File: src/rtl/divisor_arbiter.sv
// rtl/divisor_arbiter.sv - round-robin sharing of one divider among NREQ requesters
// Optional feature macro: DIV_ZERO_BYPASS_EN (zero denominators answered without the divider)
module divisor_arbiter #(
   parameter int SIZE = 32,
   parameter int NREQ = 4,
   localparam int IDW = (NREQ > 1) ? $clog2(NREQ) : 1
) (
   input  logic                 CLK,
   input  logic                 RST_N,
   input  logic [NREQ-1:0]      REQ,
   input  logic [NREQ*SIZE-1:0] NUM_IN,
   input  logic [NREQ*SIZE-1:0] DEN_IN,
   output logic [NREQ-1:0]      GNT,
   output logic                 DIV_START,
   output logic [SIZE-1:0]      DIV_NUM,
   output logic [SIZE-1:0]      DIV_DEN,
   input  logic                 DIV_DONE,
   input  logic [SIZE-1:0]      DIV_COC,
   input  logic [SIZE-1:0]      DIV_RES,
   output logic [NREQ-1:0]      RSP_VALID,
   output logic [IDW-1:0]       RSP_ID,
   output logic [SIZE-1:0]      RSP_COC,
   output logic [SIZE-1:0]      RSP_RES,
   output logic                 RSP_ERR
);

   localparam logic [1:0] S_IDLE   = 2'd0;
   localparam logic [1:0] S_LAUNCH = 2'd1;
   localparam logic [1:0] S_WAIT   = 2'd2;
   localparam logic [1:0] S_RESP   = 2'd3;

   logic [1:0]        state;
   logic [IDW-1:0]    ptr;

   logic [2*NREQ-1:0] req_rot;
   logic              win_found;
   logic [IDW-1:0]    win_off;
   logic [IDW-1:0]    win_idx;
   logic [IDW-1:0]    ptr_nxt;
   logic [SIZE-1:0]   win_num;
   logic [SIZE-1:0]   win_den;
   int                win_sum;

   function automatic logic [NREQ-1:0] onehot(input logic [IDW-1:0] idx);
      logic [NREQ-1:0] v;
      v = '0;
      for (int k = 0; k < NREQ; k++) begin
         if (k == int'(idx)) v[k] = 1'b1;
      end
      return v;
   endfunction

   // Rotate requests so bit 0 is the requester at ptr; first set bit is the winner offset.
   always_comb begin
      req_rot   = {REQ, REQ} >> ptr;
      win_found = 1'b0;
      win_off   = '0;
      for (int k = 0; k < NREQ; k++) begin
         if (!win_found && req_rot[k]) begin
            win_found = 1'b1;
            win_off   = IDW'(k);
         end
      end
      win_sum = int'(ptr) + int'(win_off);
      if (win_sum >= NREQ) win_sum = win_sum - NREQ;
      win_idx = IDW'(win_sum);
      if (int'(win_idx) == NREQ - 1) ptr_nxt = '0;
      else                           ptr_nxt = win_idx + 1'b1;
      win_num = '0;
      win_den = '0;
      for (int k = 0; k < NREQ; k++) begin
         if (k == int'(win_idx)) begin
            win_num = NUM_IN[k*SIZE +: SIZE];
            win_den = DEN_IN[k*SIZE +: SIZE];
         end
      end
   end

`ifdef DIV_ZERO_BYPASS_EN
   logic rsp_err_q;
   logic bypass;
   assign RSP_ERR = rsp_err_q;
`else
   assign RSP_ERR = 1'b0;
`endif

   // State names mark the cycle in which each registered output is visible:
   // LAUNCH carries GNT, the first WAIT cycle carries DIV_START, RESP carries RSP_VALID.
   // RESP re-arbitrates so back-to-back operations run every L+3 cycles.
   always_ff @(posedge CLK or negedge RST_N) begin
      if (!RST_N) begin
         state     <= S_IDLE;
         ptr       <= '0;
         GNT       <= '0;
         DIV_START <= 1'b0;
         DIV_NUM   <= '0;
         DIV_DEN   <= '0;
         RSP_VALID <= '0;
         RSP_ID    <= '0;
         RSP_COC   <= '0;
         RSP_RES   <= '0;
`ifdef DIV_ZERO_BYPASS_EN
         rsp_err_q <= 1'b0;
         bypass    <= 1'b0;
`endif
      end else begin
         GNT       <= '0;
         DIV_START <= 1'b0;
         RSP_VALID <= '0;
         case (state)
            S_IDLE, S_RESP: begin
               if (win_found) begin
                  GNT     <= onehot(win_idx);
                  DIV_NUM <= win_num;
                  DIV_DEN <= win_den;
                  RSP_ID  <= win_idx;
                  ptr     <= ptr_nxt;
`ifdef DIV_ZERO_BYPASS_EN
                  bypass  <= (win_den == '0);
`endif
                  state   <= S_LAUNCH;
               end else begin
                  state <= S_IDLE;
               end
            end
            S_LAUNCH: begin
`ifdef DIV_ZERO_BYPASS_EN
               if (bypass) begin
                  RSP_COC   <= '1;
                  RSP_RES   <= DIV_NUM;
                  rsp_err_q <= 1'b1;
                  RSP_VALID <= onehot(RSP_ID);
                  state     <= S_RESP;
               end else begin
                  DIV_START <= 1'b1;
                  state     <= S_WAIT;
               end
`else
               DIV_START <= 1'b1;
               state     <= S_WAIT;
`endif
            end
            S_WAIT: begin
               // DONE seen while START is still out is left over from the previous operation.
               if (DIV_DONE && !DIV_START) begin
                  RSP_COC   <= DIV_COC;
                  RSP_RES   <= DIV_RES;
`ifdef DIV_ZERO_BYPASS_EN
                  rsp_err_q <= 1'b0;
`endif
                  RSP_VALID <= onehot(RSP_ID);
                  state     <= S_RESP;
               end
            end
            default: state <= S_IDLE;
         endcase
      end
   end

endmodule

File: config.mk
export PLATFORM = ihp-sg13g2
export DESIGN_NAME = divisor_arbiter
export DESIGN_NICKNAME = d
export VERILOG_FILES = /design/src/rtl/divisor_arbiter.sv
export SDC_FILE = /design/constraint.sdc
export NUM_CORES = 1
export LEC_CHECK = 0
export BUFFER_PORTS_ARGS = -buffer_cell sg13g2_buf_2
export CAP_MARGIN = 0
export CORE_MARGIN = 25
export CORE_UTILIZATION = 45
export CTS_CLUSTER_DIAMETER = 50
export CTS_CLUSTER_SIZE = 4
export DETAILED_ROUTE_END_ITERATION = 10
export PLACE_DENSITY = 0.8
export SYNTH_ARGS = -nofsm -noshare
export SYNTH_HDL_FRONTEND = slang
export SYNTH_SLANG_ARGS = --single-unit
File: constraint.sdc
create_clock -name CLK -period 1.5 [get_ports CLK]
set_input_delay 0.225 -clock CLK [delete_from_list [all_inputs] [get_ports CLK]]
set_output_delay 0.225 -clock CLK [all_outputs]
set_load 0.03 [all_outputs]
# Word level (Yosys, flattened, before mapping)
# Cells that the tools add are included.
word_totals:
  ff_bits: 143
  latchBits: 0
  ramBits: 0
  rom_bits: 0
  in_bits: 327
  output_inout_bits: 140
  mem_count: 0
classes:
  addsub: 3
  n_mul: 0
  div_mod_pow: 0
  order_cmp: 1
  n_eq_ne: 11
  shifts: 1
  n_mux: 33
  bitwise_logic: 0
  n_reduce_logical: 14
ops:
  columns: ["operator", "n"]
  rows:
  - ["$mux W32", 8]
  - ["$mux W4", 4]
  - ["$mux W1", 15]
  - ["$mux W2", 5]
  - ["$eq A2 B2 Y1 const A", 4]
  - ["$shr A8 B2 Y4", 1]
  - ["$logic_not A2 Y1", 3]
  - ["$pmux W2 S3", 1]
  - ["$eq A1 B2 Y1 const A", 2]
  - ["$eq A2 B1 Y1 const B", 2]
  - ["$eq A2 B2 Y1 const B", 2]
  - ["$logic_and A1 B1 Y1", 4]
  - ["$logic_not A1 Y1", 4]
  - ["$reduce_and A2 Y1", 2]
  - ["$add A2 B2 Y3", 1]
  - ["$ge A3 B3 Y1 const B", 1]
  - ["$add A2 B1 Y2 const B", 1]
  - ["$ne A2 B2 Y1 const B", 1]
  - ["$reduce_or A2 Y1", 1]
  - ["$sub A2 B1 Y2 const B", 1]

# Logic depth before layout (Yosys ltp)
logic_depth:
  word_depth: 19
  ltp_mapped: 10
  mapped_depth_nobuf: 6

# Worst setup path before layout
# No wires, ideal clock.
synth_path:
  kind: "flip-flop to flip-flop"
  start: "register ptr[1]"
  end: "register DIV_DEN[12]"
  setup_time_ns: 0.127
  arrival_ns: 1.048
  required_time_ns: 1.373
  slack_ns: 0.325
  path_stages_with_launch: 9
  path_buffers: 2
  synth_period_minus_slack_ns: 1.175
  path_cell_list: "dfrbpq_1 > buf_16 > inv_2 > a21o_1 > a221oi_1 > inv_4 > buf_8 > a221oi_1 > a22oi_1"
synth_between:
  elab_chain_cells: 19
  elab_cells_between_ends: 27
  cone_classes: "2 x add/sub; 1 x order compare; 3 x eq/ne; 1 x shift; 12 x mux; 8 x reduce/logical"
synth_rtl:
  columns: ["element", "line", "text"]
  rows:
  - ["from (decl)", "33", "logic [IDW-1:0] ptr;"]
  - ["from (signal assigned)", "117", "ptr <= ptr_nxt;"]
  - ["$shr A8 B2 Y4", "55", "req_rot = {REQ, REQ} >> ptr;"]
  - ["$mux W1", "59", "if (!win_found && req_rot[k]) begin"]
  - ["$logic_not A1 Y1", "59", null]
  - ["$logic_and A1 B1 Y1", "59", null]
  - ["$mux W1", "59", null]
  - ["$logic_not A1 Y1", "59", null]
  - ["$logic_and A1 B1 Y1", "59", null]
  - ["$mux W1", "59", null]
  - ["$logic_not A1 Y1", "59", null]
  - ["$logic_and A1 B1 Y1", "59", null]
  - ["$mux W2", "59", null]
  - ["$add A2 B2 Y3", "64", "win_sum = int'(ptr) + int'(win_off);"]
  - ["$ge A3 B3 Y1 / $sub A2 B1 Y2 (equally long branches)", "65", "if (win_sum >= NREQ) win_sum = win_sum - NREQ;"]
  - ["$mux W2", "65", null]
  - ["$logic_not A2 Y1", "72", "if (k == int'(win_idx)) begin"]
  - ["$mux W32 (4 in a row)", "72", null]
  - ["to (signal assigned)", "115", "DIV_DEN <= win_den;"]
  - ["to (decl)", "16", "output logic [SIZE-1:0] DIV_DEN,"]
# Several ways; a longest one is shown, not always the timed one.
# A chain may end at the register's enable or synchronous reset.

# Worst setup path after layout
layout_path:
  start: "register ptr[0]"
  end: "register DIV_DEN[10]"
# The elaborated chain is that of the path after synthesis.

==> impl_metrics.csv <==
group,metric,value,unit
timing,maxSlewViolCount,0,
route,wl_per_cell,37.2,µm
cells_and_area,fin_util,68.7,%
pwr,p_leak,703,nW
hold_path,worst_hold_path.num_cells,2,
placed_design,dp_cells,1131,
route,drtPass1Iterations,4,
critical_path,timing.rr.end,"DIV_DEN[10]",
route,vias,7125,
die,num_rows,43,
cells_and_area,final_common_cell,"buf_2",
critical_path,crit_path_start,"ptr[0]",
clocking,clock-root-buffer,"buf_8",
synthesis,synth.ff_latch_count,143,
critical_path,r2r.worst_path.cells,8,
synthesis,synth_seq_area_share,55.6,%
timing,max-slew-margin-rel,88.7,%
route,first_iter_violations,576,
placed_design,place_congestion,0.676,
synthesis,synth_area,12600,µm²
global_route,grt_start_max_net_pins,17,
route,viasPerCell,5.96,
route,drt-total-wl,44.4,mm
die,tapCellCount,0,
critical_path,required,1730,ps
clocking,cts_made_buffers,49,
placed_design,hpwl,36.9,mm
clocking,path_clk_slew,30,ps
route,drc,0,
synthesis,synth_warnings,1,
global_route,grt_pass1_wl,62.6,mm
cells_and_area,final_cell_mix,"buf_2 (493), dfrbpq_1 (142), a22oi_1 (128), inv_1 (83), buf_1 (81)",
cells_and_area,areaGrowthSynthToFinish,47.6,%
critical_path,critical_path_class,"flip-flop to flip-flop",
synthesis,syn_inst,595,
timing,grt_setup_unrepaired,"true",
synthesis,syn-mean-instance-area,21.2,µm²
pwr,power.density,1170,nW/µm²
synthesis,synth_cell_type_count,29,
timing,whs,43.3,ps
hold_path,hold-path-endpoint,"RSP_COC[16]",
die,ios,467,
die,start_util,46.6,%
die,die_h,217,µm
timing,timing.final.crit_share,92.7,%
hold_path,holdCritStartpoint,"DIV_COC[16]",
global_route,grt_pass1_vias,7815,
clocking,htreeDepth,5,
synthesis,yosysTopAreaCell,"dfrbpq_1",
timing,finalCriticalPeriod,1390,ps
cells_and_area,fin_cells,1196,
synthesis,synth_nets,922,
die,dieArea,47200,µm²
cells_and_area,nFillCells,1221,
timing,setup_viol,0,
timing,fmax,719,MHz
run_status,violations,"fanout limit",
synthesis,synth.area.top_cells,"dfrbpq_1 (56%), a22oi_1 (11%), mux2_1 (9.4%)",
pwr,vdd_drop_max,14.0,mV
critical_path,cp-start-kind,"flip-flop",
critical_path,ff2ff_setup_slack,110,ps
critical_path,timing.rr.start,"ptr[0]",
critical_path,path_max_fanout,8,
timing,finalHoldViolations,0,
run_status,status,"finished with violations",
timing,drv_fanout,1,
critical_path,crit_path_end_kind,"flip-flop",
cells_and_area,layout-drive-gt1-share,47.7,%
synthesis,synth_top_area_share,55.6,%
global_route,grt_usage,12.1,%
die,core,27100,µm²
clocking,cts_tree,"built",
die,die_x,217,µm
run,max_cap_viol_count,0,
placed_design,port_buffers,465,
timing,tightest_slew,284,ps
pwr,power.total,21.7,mW
route,ant_nets,0,
timing,setup_tns,0,ps
clocking,clock_latency,370,ps
clocking,postCtsSetupBuffers,0,
clocking,cts_max_path_buffers,3,
cells_and_area,layout.nets,1510,
timing,skew,8.45,ps
global_route,antenna_found_initial,0,
cells_and_area,diodes,0,
global_route,grt-ovfl-total,0,
clocking,clock-sinks,143,
critical_path,worst_ep_arrival_time,1620,ps
hold_path,hold_path_class,"input pin to flip-flop",
## sequential cells by signal (all words and copies together) (netlist names)
name / flops
DIV_DEN: 32
DIV_NUM: 32
RSP_COC: 32
RSP_RES: 32
GNT: 4
RSP_VALID: 4
RSP_ID: 2
ptr: 2
state: 2
DIV_START: 1
## cell type report
cell class / instances / area [µm²] / share of cell area, %
Multi-Input combinational cell: 319 / 4090 / 22.0
Timing Repair Buffer: 597 / 5500 / 29.6
Tie cell: 1 / 7.26 / 0.0390
Sequential cell: 143 / 7010 / 37.7
Clock inverter: 15 / 81.6 / 0.439
Clock buffer: 49 / 1500 / 8.09
Inverter: 72 / 406 / 2.18
## worst max-delay path, stage by stage, from the launching register on
cell,delay [ps]
dfrbpq_2,220
nand2b_2,140
a221oi_1,150
o21ai_1,130
buf_8,120
buf_8,90
buf_2,110
a221oi_1,190
a22oi_1,100
## Yosys cell counts, drive strengths merged
library cell	n
nor4	3
nor3	3
nand2b	2
inv	72
mux2	65
and2	4
xor2	1
and3	2
o21ai	14
dfrbpq	143
nand3	1
a21oi	5
buf	60
nor2	9
tielo	1
nor2b	6
nand2	4
a221oi	66
or2	3
a21o	3
a22oi	128
## what timing repair did
action,in CTS,in global routing
endpoints found under the hold margin,0,1
endpoints found under the setup margin,0,30
gates resized for setup,0,5
hold buffers,0,1
## report_power, final
part,switching (mW),total [mW],internal [mW]
Clock,1.39,4.58,3.19
Combinational,5.05,8.59,3.54
Sequential,0.666,8.55,7.89
Total,7.11,21.7,14.6
## worst max-delay path by stage
stage                  end  slack, ps  depth (start not counted)
2_1_floorplan  DIV_DEN[12]        320                          8
3_3_place_gp   DIV_NUM[14]         -8                          8
3_5_place_dp   DIV_NUM[14]       -0.4                          8
4_1_cts        DIV_NUM[14]         60                          7
5_1_grt        DIV_DEN[10]         -1                          8
6_report       DIV_DEN[10]        110                          8
## logic make-up (layout without fill, tap and decap cells)
family / after synthesis / count (layout) / synth area share, %
mux: 65 / 65 / 9.36
flops: 143 / 143 / 55.6
other cells: 1 / 1 / 0.0576
compound gates: 216 / 216 / 20.3
xor+xnor: 1 / 1 / 0.115
buf+inv: 132 / 733 / 11.9
simple gates: 37 / 37 / 2.65
## metrics by stage
step                area (µm²)  setup slack, ps
global route             18600            -1.28
detailed placement       17000           -0.420
global placement         17000            -8.14
CTS                      18600             61.2
finish                   18600              109
floorplan                12600              325
## metal layers
metal	global-route usage, %	share of wire, %	wire, µm	vias to the layer above
Metal5	0	0.0068	3	-
Metal2	25.8	44	19500	3329
Metal3	22.2	52	23100	227
Metal1	-	-	-	3567
Metal4	0.422	4.2	1870	2
Power figures use the tool's default switching activity.
